==> config.mk <==
export PLATFORM = ihp-sg13g2
export DESIGN_NAME = load_align_unit_flat
export DESIGN_NICKNAME = d
export VERILOG_FILES = /design/src/rtl/load_align_if.sv /design/src/rtl/load_align_unit.sv /design/src/flat_wrapper.sv
export SDC_FILE = /design/constraint.sdc
export NUM_CORES = 1
export LEC_CHECK = 0
export BUFFER_PORTS_ARGS = -buffer_cell sg13g2_buf_2
export CORE_MARGIN = 30
export CORE_UTILIZATION = 54
export DETAILED_ROUTE_END_ITERATION = 7
export PLACE_DENSITY = 0.89
export SLEW_MARGIN = 15
export SYNTH_ARGS = -nofsm -noshare
export SYNTH_HDL_FRONTEND = slang
export SYNTH_SLANG_ARGS = --single-unit
==> constraint.sdc <==
create_clock -name clk -period 2.9 [get_ports clk]
set_input_delay 0.725 -clock clk [delete_from_list [all_inputs] [get_ports clk]]
set_output_delay 0.725 -clock clk [all_outputs]
set_load 0.005 [all_outputs]
==> src/rtl/load_align_if.sv <==
// rtl/load_align_if.sv - load request, memory read and writeback bus for load_align_unit
//
// Purpose: groups the load unit's handshake and data signals.
//   req_*      : load request from EX (opcode, effective address, rt_old)
//   mem_*      : word-aligned read address/request and read-data handshake
//   wb_*       : aligned/extended/merged rt writeback value
// Modports:
//   master : the environment side (EX stage, memory, register file)
//   slave  : the load_align_unit side
interface load_align_if #(
    parameter int ADDR_W = 32
);
    logic              req_valid;
    logic              req_ready;
    logic [5:0]        opcode;
    logic [ADDR_W-1:0] addr;
    logic [31:0]       rt_old;
    logic [ADDR_W-1:0] mem_addr;
    logic              mem_rd;
    logic              mem_addr_ready;
    logic [31:0]       mem_rdata;
    logic              mem_rdata_valid;
    logic              mem_rdata_ready;
    logic              wb_valid;
    logic              wb_ready;
    logic [31:0]       wb_data;

    modport master (
        output req_valid, opcode, addr, rt_old,
        output mem_addr_ready, mem_rdata, mem_rdata_valid,
        output wb_ready,
        input  req_ready, mem_addr, mem_rd, mem_rdata_ready,
        input  wb_valid, wb_data
    );

    modport slave (
        input  req_valid, opcode, addr, rt_old,
        input  mem_addr_ready, mem_rdata, mem_rdata_valid,
        input  wb_ready,
        output req_ready, mem_addr, mem_rd, mem_rdata_ready,
        output wb_valid, wb_data
    );
endinterface

==> src/rtl/load_align_unit.sv <==
// rtl/load_align_unit.sv - single-load-in-flight read issue and rt alignment/merge
//
// Purpose: accepts one load from EX, issues a word-aligned memory read, waits
// for the read data, then extracts/extends (lb/lbu/lh/lhu/lw) or merges with
// rt_old (lwl/lwr) and presents the result for register writeback.
// Ports:
//   clk   in  : clock, rising edge
//   rst   in  : asynchronous reset, active-high
//   bus   slave modport of load_align_if:
//     req_valid/req_ready, opcode, addr, rt_old      : load request
//     mem_addr, mem_rd/mem_addr_ready                : read address phase
//     mem_rdata, mem_rdata_valid/mem_rdata_ready     : read data phase
//     wb_data, wb_valid/wb_ready                     : writeback
module load_align_unit #(
    parameter int ADDR_W = 32
) (
    input  logic         clk,
    input  logic         rst,
    load_align_if.slave  bus
);

    localparam logic [1:0] ST_IDLE = 2'd0;
    localparam logic [1:0] ST_ADDR = 2'd1;
    localparam logic [1:0] ST_DATA = 2'd2;
    localparam logic [1:0] ST_WB   = 2'd3;

    localparam logic [5:0] OP_LB  = 6'b100000;
    localparam logic [5:0] OP_LH  = 6'b100001;
    localparam logic [5:0] OP_LWL = 6'b100010;
    localparam logic [5:0] OP_LBU = 6'b100100;
    localparam logic [5:0] OP_LHU = 6'b100101;
    localparam logic [5:0] OP_LWR = 6'b100110;

    logic [1:0]        state_q,    state_d;
    logic [5:0]        opcode_q,   opcode_d;
    logic [1:0]        ea_q,       ea_d;
    logic [31:0]       rt_old_q,   rt_old_d;
    logic [ADDR_W-1:0] mem_addr_q, mem_addr_d;
    logic [31:0]       wb_data_q,  wb_data_d;

    logic [7:0]        byte_sel;
    logic [15:0]       half_sel;
    logic [31:0]       result;

    // Byte/halfword picked out of the returned word by the captured offset.
    // Halfword selection looks only at ea[1]; misaligned lh/lhu are not trapped here.
    always_comb begin
        byte_sel = 8'h00;
        case (ea_q)
            2'd0: byte_sel = bus.mem_rdata[7:0];
            2'd1: byte_sel = bus.mem_rdata[15:8];
            2'd2: byte_sel = bus.mem_rdata[23:16];
            2'd3: byte_sel = bus.mem_rdata[31:24];
            default: byte_sel = 8'h00;
        endcase
        half_sel = ea_q[1] ? bus.mem_rdata[31:16] : bus.mem_rdata[15:0];
    end

    // Writeback value. lwl fills rt from the top down with the low bytes of
    // the word; lwr fills rt from the bottom up with the high bytes.
    always_comb begin
        result = bus.mem_rdata;
        case (opcode_q)
            OP_LB:  result = {{24{byte_sel[7]}}, byte_sel};
            OP_LBU: result = {24'h000000, byte_sel};
            OP_LH:  result = {{16{half_sel[15]}}, half_sel};
            OP_LHU: result = {16'h0000, half_sel};
            OP_LWL: begin
                case (ea_q)
                    2'd0: result = {bus.mem_rdata[7:0],  rt_old_q[23:0]};
                    2'd1: result = {bus.mem_rdata[15:0], rt_old_q[15:0]};
                    2'd2: result = {bus.mem_rdata[23:0], rt_old_q[7:0]};
                    default: result = bus.mem_rdata;
                endcase
            end
            OP_LWR: begin
                case (ea_q)
                    2'd0: result = bus.mem_rdata;
                    2'd1: result = {rt_old_q[31:24], bus.mem_rdata[31:8]};
                    2'd2: result = {rt_old_q[31:16], bus.mem_rdata[31:16]};
                    default: result = {rt_old_q[31:8], bus.mem_rdata[31:24]};
                endcase
            end
            default: result = bus.mem_rdata;
        endcase
    end

    always_comb begin
        state_d    = state_q;
        opcode_d   = opcode_q;
        ea_d       = ea_q;
        rt_old_d   = rt_old_q;
        mem_addr_d = mem_addr_q;
        wb_data_d  = wb_data_q;
        case (state_q)
            ST_IDLE: begin
                if (bus.req_valid) begin
                    opcode_d   = bus.opcode;
                    ea_d       = bus.addr[1:0];
                    rt_old_d   = bus.rt_old;
                    mem_addr_d = {bus.addr[ADDR_W-1:2], 2'b00};
                    state_d    = ST_ADDR;
                end
            end
            ST_ADDR: begin
                // Read data seen alongside the address handshake is not
                // consumed; the memory must present it again in DATA.
                if (bus.mem_addr_ready) begin
                    state_d = ST_DATA;
                end
            end
            ST_DATA: begin
                if (bus.mem_rdata_valid) begin
                    wb_data_d = result;
                    state_d   = ST_WB;
                end
            end
            ST_WB: begin
                if (bus.wb_ready) begin
                    state_d = ST_IDLE;
                end
            end
            default: state_d = ST_IDLE;
        endcase
    end

    always_ff @(posedge clk or posedge rst) begin
        if (rst) begin
            state_q    <= ST_IDLE;
            opcode_q   <= '0;
            ea_q       <= '0;
            rt_old_q   <= '0;
            mem_addr_q <= '0;
            wb_data_q  <= '0;
        end else begin
            state_q    <= state_d;
            opcode_q   <= opcode_d;
            ea_q       <= ea_d;
            rt_old_q   <= rt_old_d;
            mem_addr_q <= mem_addr_d;
            wb_data_q  <= wb_data_d;
        end
    end

    // Moore outputs
    assign bus.req_ready       = (state_q == ST_IDLE);
    assign bus.mem_rd          = (state_q == ST_ADDR);
    assign bus.mem_rdata_ready = (state_q == ST_DATA);
    assign bus.wb_valid        = (state_q == ST_WB);
    assign bus.mem_addr        = mem_addr_q;
    assign bus.wb_data         = wb_data_q;

endmodule

==> src/flat_wrapper.sv <==
// flat-port wrapper written by rule: the top's interface ports become plain ports
module load_align_unit_flat 
#(
    parameter int ADDR_W = 32
)
  (clk, rst, bus_req_valid, bus_opcode, bus_addr, bus_rt_old, bus_mem_addr_ready, bus_mem_rdata, bus_mem_rdata_valid, bus_wb_ready, bus_req_ready, bus_mem_addr, bus_mem_rd, bus_mem_rdata_ready, bus_wb_valid, bus_wb_data);
  load_align_if #(.ADDR_W(ADDR_W)) bus_i ();
  input  logic clk;
  input  logic rst;
  input wire logic [$bits(bus_i.req_valid)-1:0] bus_req_valid;
  input wire logic [$bits(bus_i.opcode)-1:0] bus_opcode;
  input wire logic [$bits(bus_i.addr)-1:0] bus_addr;
  input wire logic [$bits(bus_i.rt_old)-1:0] bus_rt_old;
  input wire logic [$bits(bus_i.mem_addr_ready)-1:0] bus_mem_addr_ready;
  input wire logic [$bits(bus_i.mem_rdata)-1:0] bus_mem_rdata;
  input wire logic [$bits(bus_i.mem_rdata_valid)-1:0] bus_mem_rdata_valid;
  input wire logic [$bits(bus_i.wb_ready)-1:0] bus_wb_ready;
  output wire logic [$bits(bus_i.req_ready)-1:0] bus_req_ready;
  output wire logic [$bits(bus_i.mem_addr)-1:0] bus_mem_addr;
  output wire logic [$bits(bus_i.mem_rd)-1:0] bus_mem_rd;
  output wire logic [$bits(bus_i.mem_rdata_ready)-1:0] bus_mem_rdata_ready;
  output wire logic [$bits(bus_i.wb_valid)-1:0] bus_wb_valid;
  output wire logic [$bits(bus_i.wb_data)-1:0] bus_wb_data;
  assign bus_i.req_valid = bus_req_valid;
  assign bus_i.opcode = bus_opcode;
  assign bus_i.addr = bus_addr;
  assign bus_i.rt_old = bus_rt_old;
  assign bus_i.mem_addr_ready = bus_mem_addr_ready;
  assign bus_i.mem_rdata = bus_mem_rdata;
  assign bus_i.mem_rdata_valid = bus_mem_rdata_valid;
  assign bus_i.wb_ready = bus_wb_ready;
  assign bus_req_ready = bus_i.req_ready;
  assign bus_mem_addr = bus_i.mem_addr;
  assign bus_mem_rd = bus_i.mem_rd;
  assign bus_mem_rdata_ready = bus_i.mem_rdata_ready;
  assign bus_wb_valid = bus_i.wb_valid;
  assign bus_wb_data = bus_i.wb_data;
  load_align_unit #(.ADDR_W(ADDR_W)) u_core (.clk(clk), .rst(rst), .bus(bus_i));
endmodule
==> ihp-sg13g2_excerpts/config.mk <==
# Excerpt of ihp-sg13g2/config.mk
# A value set with ?= is a default, which the design's own settings replace.
export DONT_USE_CELLS += \
sg13g2_lgcp_1 \
sg13g2_sighold \
sg13g2_slgcp_1 \
sg13g2_dfrbp_2
export MIN_ROUTING_LAYER    ?= Metal2
export MAX_ROUTING_LAYER    ?= Metal5
==> ihp-sg13g2_excerpts/tech.lef <==
# Excerpt of ihp-sg13g2/lef/sg13g2_tech.lef
LAYER Metal1
  TYPE ROUTING ;
  DIRECTION HORIZONTAL ;
  PITCH 0.42 ;
  WIDTH 0.16 ;
END Metal1
LAYER Metal2
  TYPE ROUTING ;
  DIRECTION VERTICAL ;
  PITCH 0.48 ;
  WIDTH 0.20 ;
END Metal2
LAYER Metal3
  TYPE ROUTING ;
  DIRECTION HORIZONTAL ;
  PITCH 0.42 ;
  WIDTH 0.20 ;
END Metal3
LAYER Metal4
  TYPE ROUTING ;
  DIRECTION VERTICAL ;
  PITCH 0.48 ;
  WIDTH 0.20 ;
END Metal4
LAYER Metal5
  TYPE ROUTING ;
  DIRECTION HORIZONTAL ;
  PITCH 0.42 ;
  WIDTH 0.20 ;
END Metal5
# Excerpt of ihp-sg13g2/lef/sg13g2_stdcell.lef
SITE CoreSite
  CLASS CORE ;
  SIZE 0.48 BY 3.78 ;
END CoreSite
==> ihp-sg13g2_excerpts/setRC.tcl <==
# Excerpt of ihp-sg13g2/setRC.tcl
# Resistance in kohm and capacitance in pF, per um of wire. Final timing uses extracted values instead.
set_layer_rc -layer Metal2 -resistance 2.53519E-03 -capacitance 1.69121E-04
set_layer_rc -layer Metal3 -resistance 1.54329E-03 -capacitance 1.82832E-04
set_layer_rc -layer Metal4 -resistance 6.31424E-04 -capacitance 1.66454E-04
set_layer_rc -layer Metal5 -resistance 6.84051E-04 -capacitance 8.57431E-05
set_wire_rc -signal -resistance 2.07259E-03 -capacitance 1.73072E-04
set_wire_rc -clock -resistance 2.48603E-03 -capacitance 1.44812E-04
==> ihp-sg13g2_excerpts/cells.lib <==
/* Excerpt of the cell library that the flow read, with its values unchanged. Cells: for some kinds
   of gate, the type with the most instances after synthesis of run 1. It also covers part of the
   worst setup path after synthesis of run 1. Delay tables are given for some arcs of that path.
   Where several tables fit an arc's edges, the slowest sets its delay; tables that set no delay on
   this path are left out. Further tables are examples, with their first few index points only.
   Everything else is left out. */
/* ihp-sg13g2/lib/sg13g2_stdcell_typ_1p20V_25C.lib */
library (sg13g2_stdcell_typ_1p20V_25C) {
  delay_model : table_lookup;
  capacitive_load_unit (1,pf);
  leakage_power_unit : "1pW";
  time_unit : "1ns";
  voltage_unit : "1V";
  nom_temperature : 25;
  nom_voltage : 1.2;
  operating_conditions (sg13g2_stdcell_typ_1p20V_25C) {
    process : 1;
    temperature : 25;
    voltage : 1.2;
  }
  power_lut_template (POWER_7x7ds1) {
    variable_1 : input_transition_time;
    variable_2 : total_output_net_capacitance;
  }
  lu_table_template (TIMING_DELAY_7x7ds1) {
    variable_1 : input_net_transition;
    variable_2 : total_output_net_capacitance;
  }
  power_lut_template (passive_POWER_7x1ds1) {
    variable_1 : input_transition_time;
  }
  cell (sg13g2_a22oi_1) {
    area : 10.8486;
    cell_leakage_power : 138.865;
    pin (Y) {
      direction : "output";
      function : "!((A1*A2)+(B1*B2))";
      max_capacitance : 0.3;
      timing () {
        related_pin : "B1";
        timing_sense : negative_unate;
        timing_type : combinational;
        when : "(A1 * !A2)";
        cell_fall (TIMING_DELAY_7x7ds1) {
          index_1 ("0.0186, 0.0966, 0.174, 0.3294, 0.6408, 1.263, 2.5074");
          index_2 ("0.001, 0.0234, 0.039, 0.0648, 0.108, 0.18, 0.3");
          values ( \
            "0.0392895, 0.132523, 0.196442, 0.30198, 0.478713, 0.772767, 1.26256", \
            "0.0650739, 0.169775, 0.234439, 0.340291, 0.517098, 0.811561, 1.30114", \
            "0.0807496, 0.201356, 0.269038, 0.376183, 0.553323, 0.847641, 1.33809", \
            "0.101953, 0.253105, 0.329126, 0.443632, 0.624518, 0.919581, 1.40981", \
            "0.129183, 0.333669, 0.427206, 0.559187, 0.756708, 1.06264, 1.55541", \
            "0.164868, 0.452975, 0.575339, 0.742205, 0.976654, 1.3183, 1.8381", \
            "0.213162, 0.613124, 0.787726, 1.0131, 1.31454, 1.73101, 2.32556" \
          );
        }
      }
    }
    pin (A1) {
      direction : "input";
      capacitance : 0.00310361;
    }
    pin (A2) {
      direction : "input";
      capacitance : 0.00309569;
    }
    pin (B1) {
      direction : "input";
      capacitance : 0.00303787;
    }
    pin (B2) {
      direction : "input";
      capacitance : 0.00301539;
    }
  }
  cell (sg13g2_dfrbpq_1) {
    area : 48.9888;
    cell_leakage_power : 510.516;
    pin (Q) {
      direction : "output";
      function : "IQ";
      max_capacitance : 0.3;
    }
    pin (CLK) {
      direction : "input";
      capacitance : 0.00276968;
      internal_power () {
        rise_power (passive_POWER_7x1ds1) {
          index_1 ("0.0186, 0.0966");
          values ( \
            "0.0110468, 0.0106605" \
          );
        }
      }
    }
    pin (D) {
      direction : "input";
      capacitance : 0.00141962;
    }
    pin (RESET_B) {
      direction : "input";
      capacitance : 0.00508666;
    }
    ff (IQ,IQN) {
      clear : "RESET_B'";
      clocked_on : "CLK";
      next_state : "D";
    }
  }
  cell (sg13g2_mux2_1) {
    area : 18.144;
    cell_leakage_power : 246.339;
    pin (X) {
      direction : "output";
      function : "(!S*A0)+(S*A1)";
      max_capacitance : 0.3;
      internal_power () {
        related_pin : "S";
        rise_power (POWER_7x7ds1) {
          index_1 ("0.0186, 0.0966");
          index_2 ("0.001, 0.0234, 0.039");
          values ( \
            "0.00907677, 0.00945737, 0.00948487", \
            "0.00898543, 0.00934673, 0.00940513" \
          );
        }
      }
    }
    pin (A0) {
      direction : "input";
      capacitance : 0.00278055;
    }
    pin (A1) {
      direction : "input";
      capacitance : 0.00288461;
    }
    pin (S) {
      direction : "input";
      capacitance : 0.00505031;
    }
  }
  cell (sg13g2_mux4_1) {
    area : 38.1024;
    pin (X) {
      direction : "output";
      function : "(A0*(!S0*!S1))+(A1*(S0*!S1))+(A2*(!S0*S1))+(A3*(S0*S1))";
      max_capacitance : 0.3;
      timing () {
        related_pin : "A3";
        timing_sense : positive_unate;
        timing_type : combinational;
        cell_fall (TIMING_DELAY_7x7ds1) {
          index_1 ("0.0186, 0.0966, 0.174, 0.3294, 0.6408, 1.263, 2.5074");
          index_2 ("0.001, 0.0234, 0.039, 0.0648, 0.108, 0.18, 0.3");
          values ( \
            "0.171646, 0.252591, 0.292632, 0.35304, 0.450289, 0.609899, 0.875172", \
            "0.202228, 0.283032, 0.323331, 0.383775, 0.480932, 0.640871, 0.905893", \
            "0.227146, 0.308496, 0.348614, 0.409296, 0.506531, 0.666243, 0.931639", \
            "0.267934, 0.351823, 0.392339, 0.453465, 0.551104, 0.710953, 0.976282", \
            "0.329568, 0.418673, 0.460433, 0.522594, 0.620875, 0.781179, 1.04643", \
            "0.412592, 0.512076, 0.556659, 0.621203, 0.719968, 0.880527, 1.14614", \
            "0.519973, 0.63789, 0.687234, 0.755539, 0.857572, 1.0203, 1.2863" \
          );
        }
      }
    }
    pin (A0) {
      direction : "input";
      capacitance : 0.0027824;
    }
    pin (A1) {
      direction : "input";
      capacitance : 0.00275974;
    }
    pin (A2) {
      direction : "input";
      capacitance : 0.00278105;
    }
    pin (A3) {
      direction : "input";
      capacitance : 0.00284281;
    }
    pin (S0) {
      direction : "input";
      capacitance : 0.00824878;
    }
    pin (S1) {
      direction : "input";
      capacitance : 0.00501805;
    }
  }
  cell (sg13g2_nor2_2) {
    area : 10.8864;
    pin (Y) {
      direction : "output";
      function : "!(A+B)";
      max_capacitance : 0.3;
      timing () {
        related_pin : "B";
        timing_sense : negative_unate;
        timing_type : combinational;
        cell_rise (TIMING_DELAY_7x7ds1) {
          index_1 ("0.0186, 0.0966, 0.174, 0.3294, 0.6408, 1.263, 2.5074");
          index_2 ("0.001, 0.0234, 0.039, 0.0648, 0.108, 0.18, 0.3");
          values ( \
            "0.0310609, 0.0993172, 0.144975, 0.219761, 0.344584, 0.552478, 0.899323", \
            "0.0515849, 0.133242, 0.179925, 0.255235, 0.380412, 0.588677, 0.935714", \
            "0.062146, 0.161613, 0.212425, 0.289809, 0.415365, 0.623506, 0.970105", \
            "0.0767924, 0.204997, 0.266687, 0.354271, 0.486423, 0.696637, 1.04305", \
            "0.0960221, 0.26652, 0.346924, 0.456857, 0.612191, 0.839146, 1.19266", \
            "0.121341, 0.34647, 0.454533, 0.599503, 0.797765, 1.07213, 1.46405", \
            "0.153764, 0.45101, 0.594452, 0.790402, 1.05603, 1.41106, 1.90204" \
          );
        }
      }
    }
    pin (A) {
      direction : "input";
      capacitance : 0.00580332;
    }
    pin (B) {
      direction : "input";
      capacitance : 0.00560432;
    }
  }
}
Cells and area after synthesis of run 1, for the excerpt's cell types

Instances and area:

| cell             | number | total area (µm²) |
|---|---|---|
| dfrbpq_1         | 104    | 5094.8 |
| mux2_1           | 104    | 1887.0 |
| a22oi_1          | 56     | 607.5 |
| mux4_1           | 10     | 381.0 |
| nor2_2           | 1      | 10.9 |
| other types (24) | 261    | 2518.4 |
| total            | 536    | 10499.6 |

Cell delays on the worst setup path before layout of run 1

Ideal clock, no wire load.

Path type: input -> register
Input arrival: 0.7250 ns

Arcs:

| cell    | timing arc | transitions | input transition (ns) | fanout | output load (pF) | cell delay (ns) |
|---|---|---|---|---|---|---|
| mux4_1  | A3->X      | fall->fall  | 0.0000                | 3      | 0.0087           | 0.1923 |
| nand4_1 | C->Y       | fall->rise  | 0.0560                | 2      | 0.0061           | 0.0646 |
| a21oi_1 | A1->Y      | rise->fall  | 0.0532                | 1      | 0.0055           | 0.0724 |
| nor2_2  | B->Y       | fall->rise  | 0.0573                | 7      | 0.0229           | 0.1145 |
| buf_4   | A->X       | rise->rise  | 0.1146                | 10     | 0.0318           | 0.1451 |
| a22oi_1 | B1->Y      | rise->fall  | 0.0517                | 1      | 0.0014           | 0.0521 |

Data arrival time: 1.3660 ns
Required time: 2.7718 ns
Setup slack: 1.4058 ns

==> results of run 1 <==
## worst max-delay path: stages, from the launching register on
cell,delay (ns)
dfrbpq_1,0.26
buf_1,0.22
buf_1,0.25
buf_1,0.23
buf_1,0.23
mux2_1,0.22
a221oi_1,0.26
o21ai_1,0.09
## layer usage
metal   GRT usage  vias to the layer above  routed length (um)
Metal1          -                     2463                   -
Metal2     0.2190                     2433               12900
Metal3     0.1538                      314               13140
Metal4  0.0007804                        7                1713
Metal5          0                        -                  29
## power by group through the flow
| stage | clock, mW | combinational (mW) | sequential [mW] |
|---|---|---|---|
| 5_1_grt | 1.31 | 2.57 | 3.27 |
| 3_5_place_dp | 0 | 2.34 | 3.23 |
| 6_report | 1.25 | 2.38 | 3.21 |
| 4_1_cts | 1.26 | 2.36 | 3.22 |
| 2_1_floorplan | 0 | 1.72 | 3.11 |
| 3_3_place_gp | 0 | 2.25 | 3.21 |
## placed cells by master, fill, tap and decap left out, types with 12 or more instances in the layout
cell / synthesis / layout
buf_2: 21 / 174
mux2_1: 104 / 104
dfrbpq_1: 104 / 104
buf_1: 13 / 63
a22oi_1: 56 / 56
inv_1: 39 / 47
o21ai_1: 37 / 37
nand2_1: 21 / 21
a21oi_1: 19 / 19
a221oi_1: 17 / 17
and2_1: 16 / 16
buf_16: 1 / 16
nor2_1: 12 / 12
## cells by family after synthesis
group,after synthesis,share of synthesized area
flip-flops,104,0.4852
other,1,0.0006912
XOR/XNOR,1,0.001382
AND/OR/NAND/NOR,88,0.07396
AO/OA/AOI/OAI,138,0.1406
multiplexers,115,0.2179
buffers and inverters,89,0.08018
## per-stage QoR
stage	area, sq um	setup slack [ns]	power (mW)	instances
global route	12710	0.8780	7.156	749
global placement	11920	1.042	5.463	724
finish	12710	0.9997	6.845	749
detailed placement	11920	0.9755	5.568	724
floorplan	10510	0.1787	4.834	537
CTS	12710	1.019	6.842	749
## final cells by class
| type | count | area [sq um] |
|---|---|---|
| multi-input cells | 342 | 4558 |
| tie cells | 2 | 14.52 |
| inverters | 39 | 212.3 |
| flip-flops and latches | 104 | 5095 |
| clock inverters | 8 | 43.55 |
| fillers | 846 | 6234 |
| repair buffers | 237 | 2036 |
| clock buffers | 17 | 749.3 |
## registers in the layout (all words and copies together) (netlist names)
signal               count
u_core.opcode_q          6
u_core.bus.wb_data      32
u_core.rt_old_q         32
u_core.bus.mem_addr     30
u_core.state_q           2
u_core.ea_q              2
## path summary, 6_finish.rpt
kind / cells after the start / slack (ns) / end / start
min reg2reg: 2 / 0.28 / u_core.bus.wb_data[1]$_DFFE_PP0P_ / u_core.bus.wb_data[1]$_DFFE_PP0P_
max: 7 / 1.0 / u_core.bus.wb_data[3]$_DFFE_PP0P_ / u_core.ea_q[1]$_DFFE_PP0P_
max reg2reg: 7 / 1.0 / u_core.bus.wb_data[3]$_DFFE_PP0P_ / u_core.ea_q[1]$_DFFE_PP0P_
min in group asynchronous: 2 / 0.71 / u_core.rt_old_q[8]$_DFFE_PP0P_ / rst
max in group asynchronous: 5 / 1.44 / u_core.bus.wb_data[4]$_DFFE_PP0P_ / rst
min: 2 / 0.28 / u_core.bus.wb_data[1]$_DFFE_PP0P_ / u_core.bus.wb_data[1]$_DFFE_PP0P_
==> metrics.csv, run 1 <==
stage,metric,value,unit
route,drt total wl,27.79,mm
die,die area,39780,sq um
power,worst IR drop on VDD,8000,uV
cts,clock-pin slew on the worst setup and hold paths,0.03,ns
yosys,most common library cells after synthesis,"104 x dfrbpq_1, 104 x mux2_1, 56 x a22oi_1",
grt,antenna violations before repair,0,
power,Sequential Power Share,0.470,
grt,global-route wire length before repair,40.24,mm
yosys,largest cells by area after synthesis,"dfrbpq_1 49%, mux2_1 18%, a22oi_1 5.8%",
power,Clk pwr share,0.182,
setup_path,critical path required time,3.07,ns
power,Pint,4.960,mW
sta,"Hold Vio Cnt, Final",0,
sta,Final setup viols,0,
placed_design,RePlAce Congestion,0.6038,
cts,post-CTS setup buffer count,0,
route,DR pass1 iterations,5,
grt,vias in the first global route,5318,
cts,CTS root buf,buf_8,
setup_path,Critical Path AT,2.07,ns
power,Leak,495.9,nW
run_status,failing checks,fanout limit,
route,WL/cell,37.10,um
setup_path,classification of the worst setup path,reg -> reg,
route,via density per instance,6.965,
cts,CTS Sinks,104,
grt,grt total ovfl,0,
sta,fin crit period,1.900,ns
sta,max-slew violation count,0,
yosys,synthesized area per cell,19.59,sq um
grt,Total GRT Usage,0.09172,
sta,max-fanout violation count,1,
power,power per cell area,538.7,nW/um^2
sta,Max-slew headroom,0.8240,
sta,post-route clock skew,0.01134,ns
sta,Least-Margin Pin Slew,0.4412,ns
placed_design,port bufs,173,
setup_path,CP Launch Type,flop,
run_status,status,finished with violations,
sta,RSZ-0062 raised after global routing,no,
sta,period utilisation layout,0.6553,
layout,fraction of layout cells with a size suffix above 1,0.2603,
flow_run,max_cap viols,0,
worst_hold_path,HP Class,reg -> reg,
cts,H-tree levels,4,
yosys,"Top FF cell, synth",dfrbpq_1,
yosys,area share of the largest cell type after synthesis,0.4852,
yosys,Mapped Area,10500,sq um
setup_path,maximum fanout along the worst path,8,
route,DR iter-0 viols,367,
die,I/O Pins,176,
power,switching share of power,0.2753,
cts,clock latency on the worst-skew pair,0.30,ns
power,NetSw,1.884,mW
layout,post-layout util,0.6709,
yosys,Netlist cell types,29,
layout,Ant. Diodes,0,
die,tap cells,0,
cts,post-cts repair resize count,0,
placed_design,DP Wirelength,23.05,mm
yosys,Synth area leader,dfrbpq_1,
route,Post-route DRC,0,
yosys,Cells after Synth,536,
die,Initial Util,0.5544,
cts,TritonCTS Buffers,17,
power,Comb power frac,0.348,
yosys,Seq cells post-synth,104,
yosys,Yosys warning total,1,
route,vias post-DR,5217,
die,Row Count,36,
sta,fmax,526.2,MHz
die,die span in y,199.5,um
die,Die W,199.5,um
setup_path,Crit. End Element,flop,
cts,hold bufs inserted after CTS,0,
route,final antenna-violating net count,0,
sta,setup_tns,0,ns
layout,final net count,851,
grt,largest net degree at the start of global routing,17,
die,Core Footprint,18940,sq um
cts,CTS tree,done,
sta,WHS,0.2829,ns
cts,CTS max path bufs,2,
layout,P&R area growth vs syn,21.01,%
yosys,register area share after synthesis,0.4852,
Note: power is estimated with default switching activity, not from simulation.
==> run 2, diff against run 1 <==
- clock period: 2.9 -> 1.85 ns (I/O delays scaled with it)
==> run 2 against run 1 <==
The run still ends with fanout limit unresolved. Clock power rose by 56%. Clock skew fell by 0.0022 ns. Register-to-register slack got worse by 0.72 ns. Sequential power rose by 58%. Cell count rose by 2.3%. Sequential share of layout area fell by 0.63 points. Combinational power rose by 61%. First-iteration DRC count fell by 2.5%. Sequential cell count did not move. Global-route usage rose by 0.25 points. Wire length rose by 2.0%. Cell area rose by 1.6%. Critical endpoint is now u_core.bus.wb_data[19]$_DFFE_PP0P_. Highest routed layer unchanged.
==> metrics.csv, run 2 (synthesis gave the netlist of run 1 again) <==
stage,metric,value,unit
die,I/O Pins,176,
setup_path,crit-path cells,buf_1 > buf_1 > nor2b_2 > a22oi_1 > o21ai_1 > a22oi_1 > a22oi_1,
route,DR iter-0 viols,358,
cts,clock-pin slew on the worst setup and hold paths,0.03,ns
grt,grt total ovfl,0,
layout,P&R area growth vs syn,22.94,%
route,Metal2 WL,13.17,mm
setup_path,CP Launch Type,flop,
layout,Ant. Diodes,0,
die,die span in y,199.5,um
grt,vias in the first global route,5458,
sta,post-route clock skew,0.009167,ns
layout,"most common cell after layout, fill and taps aside",buf_2,
sta,period utilisation layout,0.8486,
setup_path,CP most frequent cell,a22oi_1,
layout,final net count,868,
route,drt total wl,28.34,mm
die,Die W,199.5,um
die,tap cells,0,
setup_path,Crit. End Element,flop,
cts,post-CTS setup buffer count,0,
sta,RSZ-0062 raised after global routing,no,
cts,CTS Sinks,104,
power,power per cell area,841.1,nW/um^2
die,Core Footprint,18940,sq um
route,WL Metal3,13.21,mm
placed_design,DP Wirelength,23.55,mm
route,WL/cell,37.00,um
cts,CTS max path bufs,2,
flow_run,max_cap viols,0,
sta,setup_tns,0,ns
cts,post-cts repair resize count,0,
die,Row Count,36,
power,Leak,485.5,nW
layout,most frequent cells in the layout,"186 x buf_2, 104 x mux2_1, 104 x dfrbpq_1, 64 x buf_1, 56 x a22oi_1",
grt,antenna violations before repair,0,
setup_path,maximum fanout along the worst path,8,
grt,largest net degree at the start of global routing,17,
sta,Final setup viols,0,
cts,CTS tree,done,
layout,fillers,834,
layout,fraction of layout cells with a size suffix above 1,0.2768,
sta,"Hold Vio Cnt, Final",0,
cts,clock latency on the worst-skew pair,0.30,ns
cts,H-tree levels,4,
grt,global-route wire length before repair,41.36,mm
setup_path,crit path max-delay cell type,dfrbpq_1,
route,WL Metal4,1.934,mm
layout,post-layout util,0.6816,
run_status,status,finished with violations,
route,Post-route DRC,0,
sta,max-slew violation count,0,
placed_design,port bufs,173,
cts,TritonCTS Buffers,17,
setup_path,critical path required time,2.02,ns
run_status,failing checks,fanout limit,
cts,hold bufs inserted after CTS,0,
setup_path,classification of the worst setup path,reg -> reg,
grt,Total GRT Usage,0.09420,
die,die area,39780,sq um
setup_path,Critical Path AT,1.74,ns
route,vias post-DR,5283,
sta,fin crit period,1.570,ns
die,Initial Util,0.5544,
worst_hold_path,HP Class,reg -> reg,
cts,CTS root buf,buf_8,
sta,fmax,637.0,MHz
sta,max-fanout violation count,1,
sta,Max-slew headroom,0.8497,
setup_path,crit-path max cell delay,0.30,ns
power,worst IR drop on VDD,10370,uV
placed_design,RePlAce Congestion,0.6167,
route,DR pass1 iterations,4,
sta,Least-Margin Pin Slew,0.3768,ns
route,via density per instance,6.897,
route,final antenna-violating net count,0,
-- run 2: cell count changes in the layout (fill, tap and decap cells not counted), sizes merged --
cell  before  now
buf      254  271
-- run 2: final cells by class --
type	instances	area (sq um)	share of cell area
sequential	104	5095	0.3946
multi-input combinational	342	4558	0.3530
timing repair buffer	254	2237	0.1733
clock buffer	17	749.3	0.05804
inverter	39	214.1	0.01658
clock inverter	8	43.55	0.003373
tie	2	14.52	0.001124
-- run 2: worst max-delay path: cells and delay by family (launching register included) --
kind | cells | cell delay (ns)
AND/OR/NAND/NOR | 1 | 0.25
flip-flops | 1 | 0.30
buffers and inverters | 2 | 0.48
AO/OA/AOI/OAI | 4 | 0.41
-- run 2: per-layer routing --
layer | part of all wire | GRT usage | up-vias
Metal1 | - | - | 2487
Metal2 | 0.46 | 0.2222 | 2461
Metal3 | 0.47 | 0.1564 | 331
Metal4 | 0.068 | 0.005463 | 4
Metal5 | 0.0011 | 0 | -
-- run 2: through the flow --
stage / total power [mW] / setup WS [ns] / area (sq um) / hold slack, ns / instances
finish: 10.86 / 0.2801 / 12910 / 0.2829 / 766
global route: 11.33 / 0.2411 / 12910 / 0.3004 / 766
CTS: 10.84 / 0.3162 / 12910 / 0.2872 / 766
detailed placement: 8.861 / 0.2944 / 12120 / 0.2781 / 741
global placement: 8.670 / 0.3681 / 12120 / 0.2719 / 741
floorplan: 7.565 / 0.2697 / 10510 / 0.2702 / 537
-- run 2: final timing paths --
| check | cells after the start | startpoint | endpoint | slack, ns |
|---|---|---|---|---|
| min reg2reg | 2 | u_core.bus.wb_data[5]$_DFFE_PP0P_ | u_core.bus.wb_data[5]$_DFFE_PP0P_ | 0.28 |
| max in group asynchronous | 5 | rst | u_core.bus.mem_addr[9]$_DFFE_PP0P_ | 0.91 |
| max | 7 | u_core.ea_q[0]$_DFFE_PP0P_ | u_core.bus.wb_data[19]$_DFFE_PP0P_ | 0.28 |
| max reg2reg | 7 | u_core.ea_q[0]$_DFFE_PP0P_ | u_core.bus.wb_data[19]$_DFFE_PP0P_ | 0.28 |
| min in group asynchronous | 3 | rst | u_core.opcode_q[2]$_DFFE_PP0P_ | 0.53 |
| min | 2 | u_core.bus.wb_data[5]$_DFFE_PP0P_ | u_core.bus.wb_data[5]$_DFFE_PP0P_ | 0.28 |
-- run 2: power breakdown --
part | total [mW] | switching [mW] | internal (mW)
clock network | 1.95 | 0.646 | 1.31
registers | 5.07 | 0.527 | 4.54
logic | 3.84 | 1.83 | 2.00
total | 10.9 | 3.00 | 7.85
==> run 3, diff against run 2 <==
- CORE_UTILIZATION: 54 -> 49
- PLACE_DENSITY: 0.89 -> 0.85
- clock period: 1.85 -> 1.41 ns (I/O delays scaled with it)
==> run 3 against run 2 <==
The run still ends with fanout limit unresolved. Maximum frequency increased by 17%. First-iteration DRC count decreased by 17%. Count of clock-buffer cells in the layout unchanged. Setup slack got worse by 0.21 ns. Cell count increased by 1.3%. Combinational power increased by 35%. Critical path depth unchanged. Critical path type unchanged. Largest cell class unchanged. Largest power group unchanged. Highest routed layer unchanged.
==> metrics.csv, run 3 (synthesis gave the netlist of run 1 again) <==
stage,metric,value,unit
run_status,status,finished with violations,
run_status,failing checks,fanout limit,
cts,clock-pin slew on the worst setup and hold paths,0.03,ns
route,Post-route DRC,0,
setup_path,Crit. End Element,flop,
route,DR pass1 iterations,4,
die,die span in y,206.4,um
placed_design,placed cells,750,
cts,H-tree levels,4,
power,power per cell area,1099,nW/um^2
die,I/O Pins,176,
setup_path,critical path required time,1.58,ns
layout,"most common cell after layout, fill and taps aside",buf_2,
power,Comb power frac,0.360,
placed_design,placed cell area,12250,sq um
power,Clk pwr share,0.180,
cts,CTS max path bufs,2,
sta,Final setup viols,0,
cts,CTS root buf,buf_8,
power,worst IR drop on VDD,25660,uV
sta,max-fanout violation count,1,
power,Design Power,14.36,mW
layout,fin area,13060,sq um
setup_path,CP Launch Type,flop,
flow_run,max_cap viols,0,
power,Pint,10.42,mW
setup_path,classification of the worst setup path,reg -> reg,
layout,final net count,878,
sta,final worst slack,0.06865,ns
layout,Ant. Diodes,0,
grt,Total GRT Usage,0.08837,
cts,CTS tree,done,
die,tap cells,0,
setup_path,Critical Path AT,1.51,ns
route,WL/cell,36.81,um
layout,most frequent cells in the layout,"186 x buf_2, 104 x mux2_1, 104 x dfrbpq_1, 68 x buf_1, 56 x a22oi_1",
sta,period utilisation layout,0.9513,
setup_path,path depth of the worst reg2reg path,7,
sta,post-route clock skew,0.01436,ns
placed_design,RePlAce Congestion,0.5973,
power,Leak,604.2,nW
sta,setup_tns,0,ns
power,switching share of power,0.2738,
die,Row Count,38,
grt,global-route wire length before repair,41.31,mm
setup_path,maximum fanout along the worst path,6,
worst_hold_path,hold depth,2,
die,die area,42600,sq um
placed_design,Setup Slack @ Placement,0.01192,ns
grt,grt total ovfl,0,
grt,largest net degree at the start of global routing,17,
die,Core Footprint,20960,sq um
route,drt total wl,28.56,mm
cts,clock latency on the worst-skew pair,0.30,ns
layout,fin cells,776,
placed_design,port bufs,173,
sta,"Hold Vio Cnt, Final",0,
sta,Least-Margin Pin Slew,0.2990,ns
grt,antenna violations before repair,0,
sta,Max-slew headroom,0.8808,
power,NetSw,3.931,mW
cts,TritonCTS Buffers,17,
die,Die W,206.4,um
grt,vias in the first global route,5328,
layout,fraction of layout cells with a size suffix above 1,0.2809,
placed_design,DP Wirelength,24.12,mm
cts,CTS Sinks,104,
power,Sequential Power Share,0.460,
die,Initial Util,0.5010,
sta,max-slew violation count,0,
sta,RSZ-0062 raised after global routing,no,
worst_hold_path,HP Class,in -> reg,
sta,fmax,745.5,MHz
route,vias post-DR,5262,
route,final antenna-violating net count,0,
layout,P&R area growth vs syn,24.34,%
route,via density per instance,6.781,
route,DR iter-0 viols,297,
sta,fin crit period,1.341,ns
run 3: worst max-delay path, stage by stage (launching register included):
cell	delay, ns
dfrbpq_1	0.19
nor2b_2	0.16
buf_1	0.16
and3_1	0.20
buf_1	0.15
buf_1	0.17
a22oi_1	0.10
a22oi_1	0.09
run 3: stage by stage:
step | hold WS (ns) | util
after floorplan | 0.2702 | -
after global placement | 0.2789 | 0.5844
after detailed placement | 0.2862 | 0.5844
after CTS | 0.2222 | 0.6222
after global routing | 0.2104 | 0.6230
final | 0.2425 | 0.6230
run 3: power by group through the flow:
stage | Sequential (mW) | Clock, mW | Combinational, mW
2_1_floorplan | 6.38 | 0 | 3.54
3_3_place_gp | 6.59 | 0 | 4.93
3_5_place_dp | 6.64 | 0 | 5.12
4_1_cts | 6.62 | 2.62 | 5.12
5_1_grt | 6.73 | 2.73 | 5.55
6_report | 6.60 | 2.59 | 5.17
run 3: routing by layer:
layer / share of wire / wire (um) / vias to the layer above / global-route usage
Metal1: - / - / 2509 / -
Metal2: 0.46 / 13250 / 2431 / 0.2054
Metal3: 0.46 / 13280 / 316 / 0.1479
Metal4: 0.069 / 1984 / 6 / 0.006736
Metal5: 0.0016 / 45 / - / 0
run 3: worst paths after layout:
path	from	end	slack, ns
setup reg to reg	u_core.opcode_q[5]$_DFFE_PP0P_	u_core.bus.wb_data[16]$_DFFE_PP0P_	0.07
hold / removal	bus_rt_old[17]	u_core.rt_old_q[17]$_DFFE_PP0P_	0.24
min in group asynchronous	rst	u_core.bus.mem_addr[26]$_DFFE_PP0P_	0.30
setup / recovery	u_core.opcode_q[5]$_DFFE_PP0P_	u_core.bus.wb_data[16]$_DFFE_PP0P_	0.07
hold reg to reg	u_core.bus.wb_data[2]$_DFFE_PP0P_	u_core.bus.wb_data[2]$_DFFE_PP0P_	0.29
max in group asynchronous	rst	u_core.bus.mem_addr[5]$_DFFE_PP0P_	0.67
run 3: what timing repair did:
| item | 4_1_cts | 5_1_grt |
|---|---|---|
| endpoints found under the setup margin | 0 | 9 |
| hold buffers | 0 | 0 |
| gates resized for setup | 0 | 1 |
| setup buffers | 0 | 1 |
run 3: layout make-up:
cell class | count | area (sq um)
Fill cell | 1003 | 7902
Sequential cell | 104 | 5095
Multi-Input combinational cell | 342 | 4558
Timing Repair Buffer | 264 | 2380
Clock buffer | 17 | 749.3
Inverter | 39 | 217.7
Clock inverter | 8 | 43.55
Tie cell | 2 | 14.52
